$ cat src/rtl/nested_sys_reg_file_if.sv
// Register-file bus for nested_sys_reg_file: software register access, interrupt
// request/return controls, and the vectoring/status outputs back to the core.
interface nested_sys_reg_file_if #(
  parameter int DBITS      = 32,
  parameter int NUM_IRQ    = 4,
  parameter int NEST_DEPTH = 4
) ();
  localparam int LVL_W = $clog2(NEST_DEPTH + 1);

  logic                sysWrtEn;
  logic [3:0]          wrtIndex;
  logic [3:0]          rdIndex;
  logic [DBITS-1:0]    dataIn;
  logic [DBITS-1:0]    pcIn;
  logic [NUM_IRQ-1:0]  irq;
  logic                isReti;
  logic                intAck;
  logic [DBITS-1:0]    intVec;
  logic [DBITS-1:0]    dataOut;
  logic [LVL_W-1:0]    nestLevel;
  logic [DBITS-1:0]    debugSysOut;

  modport master (
    output sysWrtEn, wrtIndex, rdIndex, dataIn, pcIn, irq, isReti,
    input  intAck, intVec, dataOut, nestLevel, debugSysOut
  );

  modport slave (
    input  sysWrtEn, wrtIndex, rdIndex, dataIn, pcIn, irq, isReti,
    output intAck, intVec, dataOut, nestLevel, debugSysOut
  );
endinterface

$ cat src/rtl/nested_sys_reg_file.sv
// System register file with nested interrupt support: a frame stack saves PCS/IRA
// on every taken interrupt and restores them on RETI.
module nested_sys_reg_file #(
  parameter int DBITS      = 32,
  parameter int NUM_IRQ    = 4,
  parameter int NEST_DEPTH = 4
) (
  input  logic                  clk,
  input  logic                  reset,
  nested_sys_reg_file_if.slave  bus
);
  localparam int LVL_W = $clog2(NEST_DEPTH + 1);

  localparam logic [3:0] IDX_PCS = 4'd0;
  localparam logic [3:0] IDX_IHA = 4'd1;
  localparam logic [3:0] IDX_IRA = 4'd2;
  localparam logic [3:0] IDX_IDN = 4'd3;
  localparam logic [3:0] IDX_IMR = 4'd4;
  localparam logic [3:0] IDX_ISR = 4'd5;

  logic [DBITS-1:0]   pcs, iha, ira, idn, imr;
  logic [LVL_W-1:0]   nestLevel;
  logic               nestErr;

  // One slot more than NEST_DEPTH so nestLevel indexes the stack at its natural width;
  // the top slot is never written.
  logic [DBITS-1:0]   stackPcs [NEST_DEPTH+1];
  logic [DBITS-1:0]   stackIra [NEST_DEPTH+1];

  logic [NUM_IRQ-1:0] pending;
  logic [3:0]         selIdx;
  logic               anyPending, atDepth, take, retiPop, retiErr, depthErr;
  logic [LVL_W-1:0]   popIdx;
  logic [DBITS-1:0]   isrVal, regRead;
  logic               bypass;

  always_comb begin
    pending = bus.irq & imr[NUM_IRQ-1:0];
    selIdx  = '0;
    for (int i = NUM_IRQ - 1; i >= 0; i--) begin
      if (pending[i]) selIdx = 4'(i);
    end
  end

  assign anyPending = |pending;
  assign atDepth    = (nestLevel == LVL_W'(NEST_DEPTH));
  assign take       = pcs[0] & anyPending & ~bus.isReti & ~atDepth;
  assign depthErr   = pcs[0] & anyPending & ~bus.isReti & atDepth;
  assign retiPop    = bus.isReti & (nestLevel != '0);
  assign retiErr    = bus.isReti & (nestLevel == '0);
  assign popIdx     = nestLevel - LVL_W'(1);

  always_ff @(posedge clk) begin
    if (take) begin
      stackPcs[nestLevel] <= pcs;
      stackIra[nestLevel] <= ira;
    end
  end

  always_ff @(posedge clk or negedge reset) begin
    if (!reset) begin
      pcs       <= '0;
      iha       <= '0;
      ira       <= '0;
      idn       <= '0;
      imr       <= '0;
      nestLevel <= '0;
      nestErr   <= 1'b0;
    end else begin
      // Any RETI, even an erroneous one, owns PCS/IRA/IDN for the cycle.
      if (take) begin
        pcs       <= '0;
        ira       <= bus.pcIn;
        idn       <= DBITS'(selIdx);
        nestLevel <= nestLevel + LVL_W'(1);
      end else if (retiPop) begin
        pcs       <= stackPcs[popIdx];
        ira       <= stackIra[popIdx];
        nestLevel <= popIdx;
      end else if (!bus.isReti && bus.sysWrtEn) begin
        case (bus.wrtIndex)
          IDX_PCS: pcs <= bus.dataIn;
          IDX_IRA: ira <= bus.dataIn;
          IDX_IDN: idn <= bus.dataIn;
          default: ;
        endcase
      end

      if (bus.sysWrtEn && bus.wrtIndex == IDX_IHA) iha <= bus.dataIn;
      if (bus.sysWrtEn && bus.wrtIndex == IDX_IMR) imr <= bus.dataIn;

      // A fresh error in the same cycle as the clearing write wins.
      if (bus.sysWrtEn && bus.wrtIndex == IDX_ISR) nestErr <= 1'b0;
      if (retiErr || depthErr) nestErr <= 1'b1;
    end
  end

  always_comb begin
    isrVal              = '0;
    isrVal[NUM_IRQ-1:0] = pending;
    isrVal[DBITS-1]     = nestErr;
    case (bus.rdIndex)
      IDX_PCS: regRead = pcs;
      IDX_IHA: regRead = iha;
      IDX_IRA: regRead = ira;
      IDX_IDN: regRead = idn;
      IDX_IMR: regRead = imr;
      IDX_ISR: regRead = isrVal;
      default: regRead = '0;
    endcase
  end

  assign bypass = bus.sysWrtEn && (bus.wrtIndex == bus.rdIndex) && (bus.rdIndex <= IDX_IMR);

  assign bus.dataOut     = bypass ? bus.dataIn : regRead;
  assign bus.intAck      = take;
  assign bus.intVec      = take ? iha : ira;
  assign bus.nestLevel   = nestLevel;
  assign bus.debugSysOut = pcs;
endmodule

$ cat src/flat_wrapper.sv
// flat-port wrapper written by rule: the top's interface ports become plain ports
module nested_sys_reg_file_flat 
#(
  parameter int DBITS      = 32,
  parameter int NUM_IRQ    = 4,
  parameter int NEST_DEPTH = 4
)
  (clk, reset, bus_sysWrtEn, bus_wrtIndex, bus_rdIndex, bus_dataIn, bus_pcIn, bus_irq, bus_isReti, bus_intAck, bus_intVec, bus_dataOut, bus_nestLevel, bus_debugSysOut);
  nested_sys_reg_file_if #(.DBITS(DBITS), .NUM_IRQ(NUM_IRQ), .NEST_DEPTH(NEST_DEPTH)) bus_i ();
  input  logic clk;
  input  logic reset;
  input wire logic [$bits(bus_i.sysWrtEn)-1:0] bus_sysWrtEn;
  input wire logic [$bits(bus_i.wrtIndex)-1:0] bus_wrtIndex;
  input wire logic [$bits(bus_i.rdIndex)-1:0] bus_rdIndex;
  input wire logic [$bits(bus_i.dataIn)-1:0] bus_dataIn;
  input wire logic [$bits(bus_i.pcIn)-1:0] bus_pcIn;
  input wire logic [$bits(bus_i.irq)-1:0] bus_irq;
  input wire logic [$bits(bus_i.isReti)-1:0] bus_isReti;
  output wire logic [$bits(bus_i.intAck)-1:0] bus_intAck;
  output wire logic [$bits(bus_i.intVec)-1:0] bus_intVec;
  output wire logic [$bits(bus_i.dataOut)-1:0] bus_dataOut;
  output wire logic [$bits(bus_i.nestLevel)-1:0] bus_nestLevel;
  output wire logic [$bits(bus_i.debugSysOut)-1:0] bus_debugSysOut;
  assign bus_i.sysWrtEn = bus_sysWrtEn;
  assign bus_i.wrtIndex = bus_wrtIndex;
  assign bus_i.rdIndex = bus_rdIndex;
  assign bus_i.dataIn = bus_dataIn;
  assign bus_i.pcIn = bus_pcIn;
  assign bus_i.irq = bus_irq;
  assign bus_i.isReti = bus_isReti;
  assign bus_intAck = bus_i.intAck;
  assign bus_intVec = bus_i.intVec;
  assign bus_dataOut = bus_i.dataOut;
  assign bus_nestLevel = bus_i.nestLevel;
  assign bus_debugSysOut = bus_i.debugSysOut;
  nested_sys_reg_file #(.DBITS(DBITS), .NUM_IRQ(NUM_IRQ), .NEST_DEPTH(NEST_DEPTH)) u_core (.clk(clk), .reset(reset), .bus(bus_i));
endmodule
$ cat config.mk
export PLATFORM = asap7
export DESIGN_NAME = nested_sys_reg_file_flat
export DESIGN_NICKNAME = d
export VERILOG_FILES = /design/src/rtl/nested_sys_reg_file_if.sv /design/src/rtl/nested_sys_reg_file.sv /design/src/flat_wrapper.sv
export SDC_FILE = /design/constraint.sdc
export NUM_CORES = 1
export LEC_CHECK = 0
export BUFFER_PORTS_ARGS = -buffer_cell BUFx3_ASAP7_75t_R
export CAP_MARGIN = 20
export CORE_ASPECT_RATIO = 1.25
export CORE_UTILIZATION = 55
export CORNER = WC
export DETAILED_ROUTE_END_ITERATION = 10
export PLACE_DENSITY = 0.73
export SYNTH_ARGS = -nofsm -noshare
export SYNTH_HDL_FRONTEND = slang
export SYNTH_SLANG_ARGS = --single-unit
$ cat constraint.sdc
# times in ps, capacitances in fF
create_clock -name clk -period 535 [get_ports clk]
set_clock_uncertainty 15 [all_clocks]
set_input_delay 26.75 -clock clk [delete_from_list [all_inputs] [get_ports clk]]
set_output_delay 26.75 -clock clk [all_outputs]
set_load 1 [all_outputs]
---- Word-level counts from Yosys, hierarchy flattened ----
Memories as Yosys holds them, arrays and structs flattened.
Index checks and enable logic that the tools add are counted.
word-level totals
  register bits ........................... 164
  memories kept ........................... 2
  bits in writable memories ............... 320
  bits in latches ......................... 0
  input port bits ......................... 80
  ROM bits ................................ 0
cells by class
  div/mod/pow operators ................... 0
  multipliers ............................. 0
  order comparisons ....................... 1
  add/sub/neg operators ................... 2
  reduce and logical (&&, ||, !) cells .... 23
  eq/ne operators ......................... 13
  shifts and indexed selects .............. 0
  bitwise operators ....................... 9
  multiplexer cells ....................... 25
memory list
  memory           depth  bits a word  rd ports  clocked after Yosys merged registers in  write ports  RTL line                   text
  u_core.stackIra  5      32           1         0                                        1            nested_sys_reg_file.sv:28  logic [DBITS-1:0] stackIra [NEST_DEPTH+1];
  u_core.stackPcs  5      32           1         0                                        1            nested_sys_reg_file.sv:27  logic [DBITS-1:0] stackPcs [NEST_DEPTH+1];
operators by type and width
  cell                   count
  $mux W32               14
  $pmux W32 S6           1
  $eq A4 B2 Y1 const B   4
  $eq A4 B3 Y1 const B   4
  $mux W4                3
  $reduce_bool A3 Y1     4
  $eq A4 B1 Y1 const B   2
  $logic_not A4 Y1       2
  $reduce_bool A2 Y1     4
  $and A1 B1 Y1          6
  $logic_and A1 B1 Y1    6
  $mux W3                2
  $and A4 B4 Y4          1
  $eq A4 B4 Y1           1
  $le A4 B3 Y1 const B   1
  $mux W1                4
  $reduce_and A2 Y1      2
  $reduce_or A4 Y1       1
  $add A3 B1 Y3 const B  1
  $eq A3 B3 Y1 const B   1
  $logic_not A3 Y1       1
  $reduce_and A3 Y1      1
  $sub A3 B1 Y3 const B  1
  $mux W2                1
  4 further kinds        5

---- Logic depth before layout (Yosys ltp) ----
Gate-level depths: netlist of run 1.
  depth in word-level cells ............... 7
  mapped depth ............................ 10

---- Worst setup path before layout of run 1 ----
OpenSTA, ideal clock, no wires.
  path kind ............................... reg-to-output
  start point ............................. register u_core.nestLevel[0], in the netlist u_core.bus.nestLevel[0]
  end point ............................... output bus_intVec[12]
  path buffers ............................ 4
  slack ................................... 61.0 ps
  arrival time ............................ 432.2 ps
  cell stages (with the launch flop) ...... 10
  cells stage by stage .................... DFFASRHQNx1 -> BUFx6f -> AND2x4 -> AO21x1 -> BUFx3 -> AO21x2 -> INVx4 -> BUFx3 -> BUFx2 -> OA21x2
on the way
  longest elaborated chain between the ends .. 4
RTL lines
  element                   RTL line                    text
  start: declaration        nested_sys_reg_file.sv:22   logic [LVL_W-1:0] nestLevel;
  start signal: assignment  nested_sys_reg_file.sv:75   nestLevel <= nestLevel + LVL_W'(1);
  start signal: assignment  nested_sys_reg_file.sv:79   nestLevel <= popIdx;
  $eq A3 B3 Y1              nested_sys_reg_file.sv:46   assign atDepth = (nestLevel == LVL_W'(NEST_DEPTH));
  $not A1 Y1                nested_sys_reg_file.sv:47   assign take = pcs[0] & anyPending & ~bus.isReti & ~atDepth;
  $and A1 B1 Y1             nested_sys_reg_file.sv:47
  $mux W32                  nested_sys_reg_file.sv:117  assign bus.intVec = take ? iha : ira;
  end: declaration          flat_wrapper.sv:20          output wire logic [$bits(bus_i.intVec)-1:0] bus_intVec;
Every way passes these cells.

---- Final worst setup path of run 1 ----
  start point ............................. register u_core.pcs[0], in the netlist u_core.bus.debugSysOut[0]
  end point ............................... output bus_intVec[14]
on the way
  longest elaborated chain between the ends .. 4
RTL lines
  element                      RTL line                    text
  start: declaration           nested_sys_reg_file.sv:21   logic [DBITS-1:0] pcs, iha, ira, idn, imr;
  start signal: assignment     nested_sys_reg_file.sv:77   pcs <= stackPcs[popIdx];
  start signal: assignment     nested_sys_reg_file.sv:82   IDX_PCS: pcs <= bus.dataIn;
  $and A1 B1 Y1 (3 in series)  nested_sys_reg_file.sv:47
  $mux W32                     nested_sys_reg_file.sv:117
Every way passes these cells.

==> results.env, run 1 <==
FINAL_CRITICAL_PATH_SETUP_SLACK_PS=-38.9
PLACEMENT.IO_BUFFERS=179
FINAL.PERIOD_UTILIZATION_PCT=107
HTREE_NUM_LEVELS=1
INITIAL_CORE_UTIL_PCT=55.3
VERTICAL_DIE_DIMENSION_UM=29.1
FP.COREAREA_UM2=585
GRT_START_MAX_NET_PINS=87
CRITPATHLAUNCHTYPE='flip-flop'
SEQ_AREA_FRAC_SYNTH_PCT=42.3
LEAKAGE_nW=4100
ROUTE.ANTENNA.REMAINING_NETS=0
TRITONCTS='done'
SYNTHESIS.AREA_PER_INSTANCE_UM2=0.139
MULTI_INPUT_AREA_UM2=161
DR_WL_M3_UM=5050
CTS-ROOT-BUF='BUFx8_ASAP7_75t_R'
ENDPOINT_KIND='primary output'
TIMING.MAX_CAP.VIOLATIONS=0
POST_DRT_WL_PER_CELL_UM=3.29
DETAIL_ROUTE.DRC_VIOLATIONS=0
GLOBALPLACE.CONGESTION=0.597
VIAS=25900
VIA_COUNT_OF_THE_FIRST_GLOBAL_ROUTING_PASS=23300
SYNTH.LARGEST_AREA_CELL='DFFHQNx1_ASAP7_75t_R'
TOTAL_POWER_mW=3.91
STATUS='finished, violations left'
FINALNETCOUNT=2857
CLOCK.FMAX_GHz=1.74
WORST-R2R-CELL-COUNT=7
CLK_TRANSITION_REPORTED_PATHS_PS=27
AREA_GROWTH_SYN_TO_LAYOUT_PCT=14.8
SETUP_TOTAL_NEGATIVE_SLACK_PS=-1881
SYNTH-SEQ-CELLS=420
FINAL_CELL_MIX='268 x BUFx2_ASAP7_75t_R, 256 x DFFHQNx1_ASAP7_75t_R, 254 x OA21x2_ASAP7_75t_R'
TIMING.CRITICAL_PATH.REQUIRED_PS=493
DESIGN.DIE.AREA_UM2=690
RSZ0062_AT_GRT='true'
SYNTHCELLS=2321
DIODES=0
HOLDPATHSTAGES=5
CRIT_ARRIVAL_PS=532
DP_SLACK_PS=-14.5
DPL_CELL_AREA_UM2=344
CLOCKBUFFERDEPTH=3
IR_WORST_VDD_V=0.00592
WORST-PATH-MAX-FANOUT=17
DIE-WIDTH_UM=23.7
WORST_SLEW_MARGIN_REL_PCT=26.1
REPORT.FINAL.SLEW_VIOL_COUNT=0
CRITPATHKIND='reg2out'
INITIALDRTVIOLATIONCOUNT=588
FINALWORSTPATHREQUIREDPERIOD_PS=574
M4ROUTEDLENGTH_UM=1480
YOSYSWARNINGCOUNT=3
IO_PINS=180
GRT_UTIL_ALL_LAYERS_PCT=16.7
WL_M2_UM=2990
GRT_PASS1_WL_UM=14200
FIN_UTIL_PCT=63.5
YS_ASYNC_SR_FRACTION_PCT=39.0
POST-PLACE-CELLS=2724
YS_TOP_CELLS_BY_AREA='DFFHQNx1_ASAP7_75t_R 23%, DFFASRHQNx1_ASAP7_75t_R 19%, OA21x2_ASAP7_75t_R 8.0%, NAND2x1_ASAP7_75t_R 6.2%, BUFx2_ASAP7_75t_R 4.8%'
MIN_PATH_TYPE='in2reg'
FF_LATCH_AREA_UM2=137
FINAL_HOLD_VIOL_COUNT=0
VIOLATIONS='negative setup slack'
TOPROUTINGLAYERUSED='M5'
FINISH.CELL_COUNT_WITHOUT_FILLERS=2993
DETAIL_ROUTE.FIRST_PASS.ITERATIONS=5
WORST_PIN_SLEW_PS=237
POWER_DENSITY_nW_PER_UM2=10500
GR-TOTAL-OVERFLOW=0
HOLD_SLACK_PS=3.10
PLACE.DETAILED.HPWL_UM=6390
SYNTH_TOP_CELL_AREA_SHARE_PCT=23.1
NUM_ROWS=100
SYNTH.DISTINCT_CELLS=41
INSERTED_CLOCK_BUFFERS=23
N_FILL_CELL=2968
FINALINSTANCEAREA_UM2=371
DRIVE_ABOVE_1_SHARE_PCT=39.5
AVERAGE_VIAS_PER_PLACED_INSTANCE=8.67
TRITONCTS_NUM_SINKS=420
YS.FLOP_TYPE='DFFHQNx1_ASAP7_75t_R'
MAPPEDNETLISTAREA_UM2=323
SETUP_VIOL=64
FINAL_COMMON_CELL='BUFx2_ASAP7_75t_R'
WORSTSKEWPAIRLATENCY_PS=139
ROUTED_WL_UM=9840
[what timing repair did]
action                                 in CTS  in global routing
endpoints found under the hold margin     249                 13
setup endpoints to repair                  66                 95
gates cloned                                3                  0
setup buffers                               6                  0
pin swaps                                   0                  0
hold buffers                              213                  6
[cell type report]
cell class / count / area share [%]
Timing Repair Buffer: 518 / 12.1
Tap cell: 200 / 1.57
Multi-Input combinational cell: 1501 / 43.3
Tie cell: 164 / 1.93
Clock inverter: 8 / 0.251
Sequential cell: 420 / 36.8
Inverter: 149 / 1.81
Clock buffer: 33 / 2.22
[routing by layer]
layer  vias up  GRT usage (%)
M7           -              0
M6           0              0
M5           0           3.63
M4         251           4.44
M3        2318           35.9
M2       14500           37.0
M1        8899              -
[cells by family after synthesis]
family / count (synthesis) / share of synthesized area (%)
xor gates and xnor gates: 6 / 0.298
AOI/OAI and AO/OA: 949 / 34.3
and+or+nand+nor: 546 / 15.1
DFF: 420 / 42.3
buffers and inverters: 399 / 7.99
other: 1 / 0.0135
[synthesized netlist by cell type (4+ instances only)]
| cell | count |
|---|---|
| DFFHQNx1_ASAP7_75t_R | 256 |
| OA21x2_ASAP7_75t_R | 254 |
| NAND2x1_ASAP7_75t_R | 230 |
| BUFx2_ASAP7_75t_R | 215 |
| AO21x1_ASAP7_75t_R | 168 |
| DFFASRHQNx1_ASAP7_75t_R | 164 |
| INVx1_ASAP7_75t_R | 147 |
| AND3x1_ASAP7_75t_R | 131 |
| AOI21x1_ASAP7_75t_R | 130 |
| OA211x2_ASAP7_75t_R | 97 |
| OAI21x1_ASAP7_75t_R | 67 |
| OR2x2_ASAP7_75t_R | 67 |
| NOR2x1_ASAP7_75t_R | 62 |
| AO22x2_ASAP7_75t_R | 60 |
| OAI22x1_ASAP7_75t_R | 58 |
| OR4x1_ASAP7_75t_R | 36 |
| AO211x2_ASAP7_75t_R | 33 |
| AO221x1_ASAP7_75t_R | 32 |
| AO32x1_ASAP7_75t_R | 32 |
| BUFx3_ASAP7_75t_R | 26 |
| AND2x2_ASAP7_75t_R | 5 |
| OA22x2_ASAP7_75t_R | 5 |
| OR3x1_ASAP7_75t_R | 5 |
| AO22x1_ASAP7_75t_R | 4 |
| BUFx4f_ASAP7_75t_R | 4 |
| BUFx6f_ASAP7_75t_R | 4 |
| OA222x2_ASAP7_75t_R | 4 |
[worst max-delay path, stage by stage (launching register included)]
cell and delay [ps]:
DFFASRHQNx1_ASAP7_75t_R 93, OR2x2_ASAP7_75t_R 50, AO21x2_ASAP7_75t_R 43, AO21x2_ASAP7_75t_R 53, INVx8_ASAP7_75t_R 28, BUFx12f_ASAP7_75t_R 38, NAND2x1_ASAP7_75t_R 17, OA21x2_ASAP7_75t_R 28
BUFx3_ASAP7_75t_R 29
[where the power goes]
part           total (mW)  leakage, nW  switching (mW)  internal [mW]
clock               0.517          186           0.260          0.257
sequential           1.56         1200           0.279           1.28
combinational        1.84         2710           0.879          0.959
total                3.91         4100            1.42           2.49
[flip-flops by register name, indices dropped and copies added (netlist names)]
register,cells
u_core.stackIra,128
u_core.stackPcs,128
u_core.bus.debugSysOut,32
u_core.idn,32
u_core.iha,32
u_core.imr,32
u_core.ira,32
u_core.bus.nestLevel,3
u_core.nestErr,1
[final timing paths]
kind / slack (ps) / startpoint / endpoint
min in group asynchronous: 19 / reset / u_core.iha[19]$_DFFE_PN0P_
max reg2reg: -33 / u_core.bus.debugSysOut[0]$_DFFE_PN0P_ / u_core.bus.debugSysOut[30]$_DFFE_PN0P_
max in group asynchronous: 378 / reset / u_core.iha[1]$_DFFE_PN0P_
max: -39 / u_core.bus.debugSysOut[0]$_DFFE_PN0P_ / bus_intVec[14]
min: 3 / bus_dataIn[26] / u_core.iha[26]$_DFFE_PN0P_
min reg2reg: 59 / u_core.stackPcs[1][0]$_DFFE_PP_ / u_core.stackPcs[1][0]$_DFFE_PP_
No activity file was read; power rests on OpenSTA's default activity.
==> inputs of run 2 (changes only) <==
--- a/config.mk
+++ b/config.mk
@@ -7,11 +7,13 @@
 export LEC_CHECK = 0
 export BUFFER_PORTS_ARGS = -buffer_cell BUFx3_ASAP7_75t_R
 export CAP_MARGIN = 20
+export CELL_PAD_IN_SITES_DETAIL_PLACEMENT = 0
+export CELL_PAD_IN_SITES_GLOBAL_PLACEMENT = 1
 export CORE_ASPECT_RATIO = 1.25
-export CORE_UTILIZATION = 55
+export CORE_UTILIZATION = 49
 export CORNER = WC
 export DETAILED_ROUTE_END_ITERATION = 10
-export PLACE_DENSITY = 0.73
+export PLACE_DENSITY = 0.79
 export SYNTH_ARGS = -nofsm -noshare
 export SYNTH_HDL_FRONTEND = slang
 export SYNTH_SLANG_ARGS = --single-unit
==> results.env, run 2 (synthesis gave the netlist of run 1 again) <==
STATUS='finished, violations left'
VIOLATIONS='negative setup slack'
POWER_DENSITY_nW_PER_UM2=10600
CLOCK.FMAX_GHz=1.71
TRITONCTS='done'
CTS-ROOT-BUF='BUFx8_ASAP7_75t_R'
CRIT_ARRIVAL_PS=543
WL_M2_UM=3430
IO_PINS=180
DRIVE_ABOVE_1_SHARE_PCT=40.7
FINAL_COMMON_CELL='BUFx2_ASAP7_75t_R'
ROUTE.ANTENNA.REMAINING_NETS=0
M4ROUTEDLENGTH_UM=1450
POST_DRT_WL_PER_CELL_UM=3.42
NUM_ROWS=106
GRT_PASS1_WL_UM=14600
FINAL.PERIOD_UTILIZATION_PCT=109
IR_WORST_VDD_V=0.00400
ROUTED_WL_UM=10400
PLACE.DETAILED.HPWL_UM=6510
AVERAGE_VIAS_PER_PLACED_INSTANCE=8.68
INITIALDRTVIOLATIONCOUNT=660
FINALWORSTPATHREQUIREDPERIOD_PS=585
ENDPOINT_KIND='primary output'
FINAL_CELL_MIX='284 x BUFx2_ASAP7_75t_R, 256 x DFFHQNx1_ASAP7_75t_R, 254 x OA21x2_ASAP7_75t_R'
GRT_START_MAX_NET_PINS=65
BUF_INV_ON_CP=4
FINAL_HOLD_VIOL_COUNT=0
CRITPATHKIND='reg2out'
PLACEMENT.IO_BUFFERS=179
WORST-PATH-MAX-FANOUT=8
LEAKAGE_nW=4240
WORSTSKEWPAIRLATENCY_PS=140
VERTICAL_DIE_DIMENSION_UM=30.7
SETUP_VIOL=33
VIAS=26400
MIN_PATH_TYPE='in2reg'
WORST_PIN_SLEW_PS=278
DETAIL_ROUTE.FIRST_PASS.ITERATIONS=6
DESIGN.DIE.AREA_UM2=767
VIA_COUNT_OF_THE_FIRST_GLOBAL_ROUTING_PASS=22500
CRITPATHTOPFAMILY='buffers and inverters'
CLOCKBUFFERDEPTH=3
TRITONCTS_NUM_SINKS=420
SETUP_TOTAL_NEGATIVE_SLACK_PS=-1305
DR_WL_M3_UM=5250
INITIAL_CORE_UTIL_PCT=49.2
HTREE_NUM_LEVELS=1
MAX_STAGE_DELAY_CELL_WORST_PATH='DFFASRHQNx1_ASAP7_75t_R'
GR-TOTAL-OVERFLOW=0
CRITICAL_PATH.CELL_CHAIN='AND2x4, AO21x2, AO21x2, INVx8, BUFx12f, BUFx12f, NAND2x2, OA21x2, BUFx3'
GLOBALPLACE.CONGESTION=0.593
DETAIL_ROUTE.DRC_VIOLATIONS=0
N_FILL_CELL=3363
CLK_TRANSITION_REPORTED_PATHS_PS=25
FINAL_CRITICAL_PATH_SETUP_SLACK_PS=-49.7
WORST_PATH_LARGEST_CELL_DELAY_PS=99
CRITPATHLAUNCHTYPE='flip-flop'
TIMING.MAX_CAP.VIOLATIONS=0
FP.COREAREA_UM2=657
DIE-WIDTH_UM=25.0
BIGGESTREGSBYFLOPS='u_core.stackIra (128), u_core.stackPcs (128)'
INSERTED_CLOCK_BUFFERS=24
GRT_UTIL_ALL_LAYERS_PCT=15.8
AREA_GROWTH_SYN_TO_LAYOUT_PCT=16.8
FIN_UTIL_PCT=57.5
TIMING.CRITICAL_PATH.REQUIRED_PS=493
FINALNETCOUNT=2890
RSZ0062_AT_GRT='true'
REPORT.FINAL.SLEW_VIOL_COUNT=0
WORST_SLEW_MARGIN_REL_PCT=13.1
HOLD_SLACK_PS=3.23
DIODES=0
==> run 2: cell count changes in the layout (fill, tap and decap cells not counted), sizes merged <==
cell | previous run | this run
CKINVDC | 1 | 0
BUF | 551 | 589
NOR2 | 64 | 65
INV | 156 | 153
==> run 2: worst register-to-register path, stage by stage, from the launching register on <==
cell and delay [ps]:
DFFASRHQNx1_ASAP7_75t_R 99, AND2x4_ASAP7_75t_R 41, AO21x2_ASAP7_75t_R 37, AO21x2_ASAP7_75t_R 53
BUFx2_ASAP7_75t_R 38, BUFx6f_ASAP7_75t_R 30, BUFx6f_ASAP7_75t_R 47, AND2x4_ASAP7_75t_R 58
BUFx6f_ASAP7_75t_R 49, AO22x2_ASAP7_75t_R 47
==> run 2: repair_timing <==
action / in CTS / in global routing
setup buffers: 19 / 11
hold endpoints to repair: 326 / 8
cloned: 5 / 4
setup endpoints to repair: 33 / 86
pin swaps: 14 / 2
hold buffers: 220 / 8
==> run 2: per-layer routing <==
metal	share of wire (%)	GRT usage (%)
M3	50	34.0
M5	2.6	2.47
M4	14	3.94
M6	0.019	0
M2	33	36.4
M7	0	0
==> run 2: final cells by class <==
| cell class | instances | area [um^2] | share of cell area, % |
|---|---|---|---|
| Multi-Input combinational cell | 1502 | 162 | 42.8 |
| Sequential cell | 420 | 137 | 36.2 |
| Timing Repair Buffer | 548 | 49.0 | 13.0 |
| Clock buffer | 41 | 9.64 | 2.55 |
| Tie cell | 164 | 7.17 | 1.90 |
| Inverter | 149 | 6.74 | 1.78 |
| Tap cell | 212 | 6.18 | 1.64 |
| Clock inverter | 3 | 0.233 | 0.0618 |
| Timing Repair inverter | 1 | 0.102 | 0.0270 |
==> run 2: power breakdown <==
group	switching, mW	internal, mW	leakage (nW)
clock	0.260	0.290	205
sequential	0.278	1.28	1200
combinational	0.906	0.986	2830
total	1.44	2.55	4240
==> run 2: through the flow <==
step                      area [um^2]  total power [mW]  setup slack (ps)  cells
final                             378              4.00             -49.7   3040
after global routing              378              4.10             -61.3   3040
after CTS                         375              3.95             -46.3   3020
after detailed placement          345              3.36              20.3   2733
after global placement            345              3.34              19.2   2733
after floorplan                   331              2.99              61.0   2484
==> run 2: worst paths after layout <==
| kind | start | endpoint | slack (ps) | cells after the start |
|---|---|---|---|---|
| max | u_core.bus.nestLevel[1]$_DFFE_PN0P_ | bus_intVec[1] | -50 | 9 |
| min | bus_pcIn[6] | u_core.ira[6]$_DFFE_PN0P_ | 3 | 6 |
| max reg2reg | u_core.bus.nestLevel[1]$_DFFE_PN0P_ | u_core.bus.debugSysOut[12]$_DFFE_PN0P_ | 3 | 9 |
| min reg2reg | u_core.stackPcs[1][0]$_DFFE_PP_ | u_core.stackPcs[1][0]$_DFFE_PP_ | 60 | 1 |
| max in group asynchronous | reset | u_core.iha[10]$_DFFE_PN0P_ | 393 | 6 |
| min in group asynchronous | reset | u_core.iha[7]$_DFFE_PN0P_ | 33 | 6 |
==> inputs of run 3 (changes only) <==
--- a/config.mk
+++ b/config.mk
@@ -13,7 +13,7 @@
 export CORE_UTILIZATION = 49
 export CORNER = WC
 export DETAILED_ROUTE_END_ITERATION = 10
-export PLACE_DENSITY = 0.79
+export PLACE_DENSITY = 0.87
 export SYNTH_ARGS = -nofsm -noshare
 export SYNTH_HDL_FRONTEND = slang
 export SYNTH_SLANG_ARGS = --single-unit
==> results.env, run 3 (synthesis gave the netlist of run 1 again) <==
TIMING.CRITICAL_PATH.REQUIRED_PS=493
POWER_DENSITY_nW_PER_UM2=10500
CRIT_ARRIVAL_PS=538
PLACEMENT.IO_BUFFERS=179
GLOBALPLACE.CONGESTION=0.605
VERTICAL_DIE_DIMENSION_UM=30.7
BIGGESTREGSBYFLOPS='u_core.stackIra (128), u_core.stackPcs (128)'
STATUS='finished, violations left'
GRT_UTIL_ALL_LAYERS_PCT=15.2
AVERAGE_VIAS_PER_PLACED_INSTANCE=8.63
LEAKAGE_nW=4180
CRIT_PATH_START='u_core.bus.debugSysOut[0]$_DFFE_PN0P_'
CLOCKBUFFERDEPTH=3
DESIGN.DIE.AREA_UM2=767
NUM_ROWS=106
INITIAL_CORE_UTIL_PCT=49.2
HOLD_PATH_STARTPOINT='bus_pcIn[18]'
DRIVE_ABOVE_1_SHARE_PCT=40.1
IO_PINS=180
CRITPATHLAUNCHTYPE='flip-flop'
TRITONCTS='done'
GRT_PASS1_WL_UM=14200
FINAL_CELL_MIX='274 x BUFx2_ASAP7_75t_R, 256 x DFFHQNx1_ASAP7_75t_R, 254 x OA21x2_ASAP7_75t_R'
FP.COREAREA_UM2=657
CLK_TRANSITION_REPORTED_PATHS_PS=26
AREA_GROWTH_SYN_TO_LAYOUT_PCT=16.0
RSZ0062_AT_GRT='true'
DETAIL_ROUTE.DRC_VIOLATIONS=0
HOLD_SLACK_PS=6.48
TIMING.MAX_CAP.VIOLATIONS=0
TOTAL_POWER_mW=3.94
POST_DRT_WL_PER_CELL_UM=3.31
CRIT-REG2REG-LAUNCH='u_core.bus.nestLevel[1]$_DFFE_PN0P_'
ENDPOINT_KIND='primary output'
FINALWORSTPATHREQUIREDPERIOD_PS=580
FINAL.PERIOD_UTILIZATION_PCT=108
GR-TOTAL-OVERFLOW=0
TRITONCTS_NUM_SINKS=420
CRITPATHKIND='reg2out'
FINAL_COMMON_CELL='BUFx2_ASAP7_75t_R'
WORSTSKEWPAIRLATENCY_PS=138
MIN_PATH_TYPE='in2reg'
CLOCK.FMAX_GHz=1.73
WORST_SLEW_MARGIN_REL_PCT=16.4
SETUP_TOTAL_NEGATIVE_SLACK_PS=-1268
INSERTED_CLOCK_BUFFERS=23
WORST_PIN_SLEW_PS=267
HTREE_NUM_LEVELS=1
IR_WORST_VDD_V=0.00534
ROUTED_WL_UM=10000
DIODES=0
ROUTE.ANTENNA.REMAINING_NETS=0
WORST-PATH-MAX-FANOUT=19
DETAIL_ROUTE.FIRST_PASS.ITERATIONS=4
VIOLATIONS='negative setup slack'
REPORT.FINAL.SLEW_VIOL_COUNT=0
FINALNETCOUNT=2881
DIE-WIDTH_UM=25.0
GRT_START_MAX_NET_PINS=90
SETUP_VIOL=54
INITIALDRTVIOLATIONCOUNT=618
VIAS=26100
PLACE.DETAILED.HPWL_UM=6490
FINAL_HOLD_VIOL_COUNT=0
CTS-ROOT-BUF='BUFx8_ASAP7_75t_R'
VIA_COUNT_OF_THE_FIRST_GLOBAL_ROUTING_PASS=22700
FINAL_CRITICAL_PATH_SETUP_SLACK_PS=-44.6
-- run 3: cell count changes in the layout (fill, tap and decap cells not counted), moves of 3 or more --
cell                 previous run  this run
BUFx4f_ASAP7_75t_R             12         4
INVx3_ASAP7_75t_R               4         7
INVx4_ASAP7_75t_R               1         5
NAND2x2_ASAP7_75t_R            16         7
NAND2x1_ASAP7_75t_R           216       225
BUFx16f_ASAP7_75t_R            23        20
BUFx2_ASAP7_75t_R             284       274
-- run 3: final timing paths --
path	cells after the start	to	slack, ps
worst min register to register	1	u_core.stackPcs[1][29]$_DFFE_PP_	61
worst max register to register	8	u_core.ira[25]$_DFFE_PN0P_	-9
worst min-delay path	6	u_core.ira[18]$_DFFE_PN0P_	6
max in group asynchronous	7	u_core.bus.debugSysOut[22]$_DFFE_PN0P_	327
min in group asynchronous	6	u_core.iha[16]$_DFFE_PN0P_	17
worst max-delay path	8	bus_intVec[19]	-45
-- run 3: cell type report --
class | instances | area [um^2]
clock buffers | 31 | 7.98
clock inverters | 10 | 1.06
fillers | 3245 | 282
inverters | 149 | 6.72
multi-input cells | 1503 | 161
flip-flops and latches | 420 | 137
well taps | 212 | 6.18
tie cells | 164 | 7.17
repair buffers | 538 | 47.6
repair inverters | 2 | 0.175
-- run 3: stage by stage --
| step | cell area [um^2] | setup WS, ps | std cells | util, % |
|---|---|---|---|---|
| 2_1_floorplan | 331 | 61.0 | 2484 | - |
| 3_3_place_gp | 345 | 32.5 | 2735 | 52.6 |
| 3_5_place_dp | 345 | 29.1 | 2735 | 52.6 |
| 4_1_cts | 373 | -40.4 | 3008 | 56.7 |
| 5_1_grt | 375 | -57.4 | 3029 | 57.1 |
| 6_report | 375 | -44.6 | 3029 | 57.1 |
-- run 3: critical path: stages, from the launching register on --
cell and delay (ps):
DFFASRHQNx1_ASAP7_75t_R 96, OR2x2_ASAP7_75t_R 44, AO21x2_ASAP7_75t_R 41, AO21x2_ASAP7_75t_R 61
INVx8_ASAP7_75t_R 30, BUFx12f_ASAP7_75t_R 39, NAND2x1_ASAP7_75t_R 17, OA21x2_ASAP7_75t_R 28
BUFx3_ASAP7_75t_R 28
-- run 3: per-layer routing --
metal / routed length, um / track usage [%] / vias up
M1: - / - / 8949
M2: 3130 / 34.0 / 14600
M3: 5190 / 33.4 / 2398
M4: 1460 / 3.57 / 201
M5: 253 / 2.63 / 0
M6: 0 / 0 / 0
M7: 0 / 0 / -
-- run 3: report_power, final --
part	switching, mW	internal, mW
logic	0.892	0.976
registers	0.278	1.28
clock network	0.261	0.250
total	1.43	2.50
-- run 3: repair_timing --
item                                    4_1_cts  5_1_grt
pin swaps                                    17        2
cloned                                        2        6
endpoints found under the setup margin       33      137
hold endpoints to repair                    326        8
hold buffers                                217        8
setup buffers                                13        8
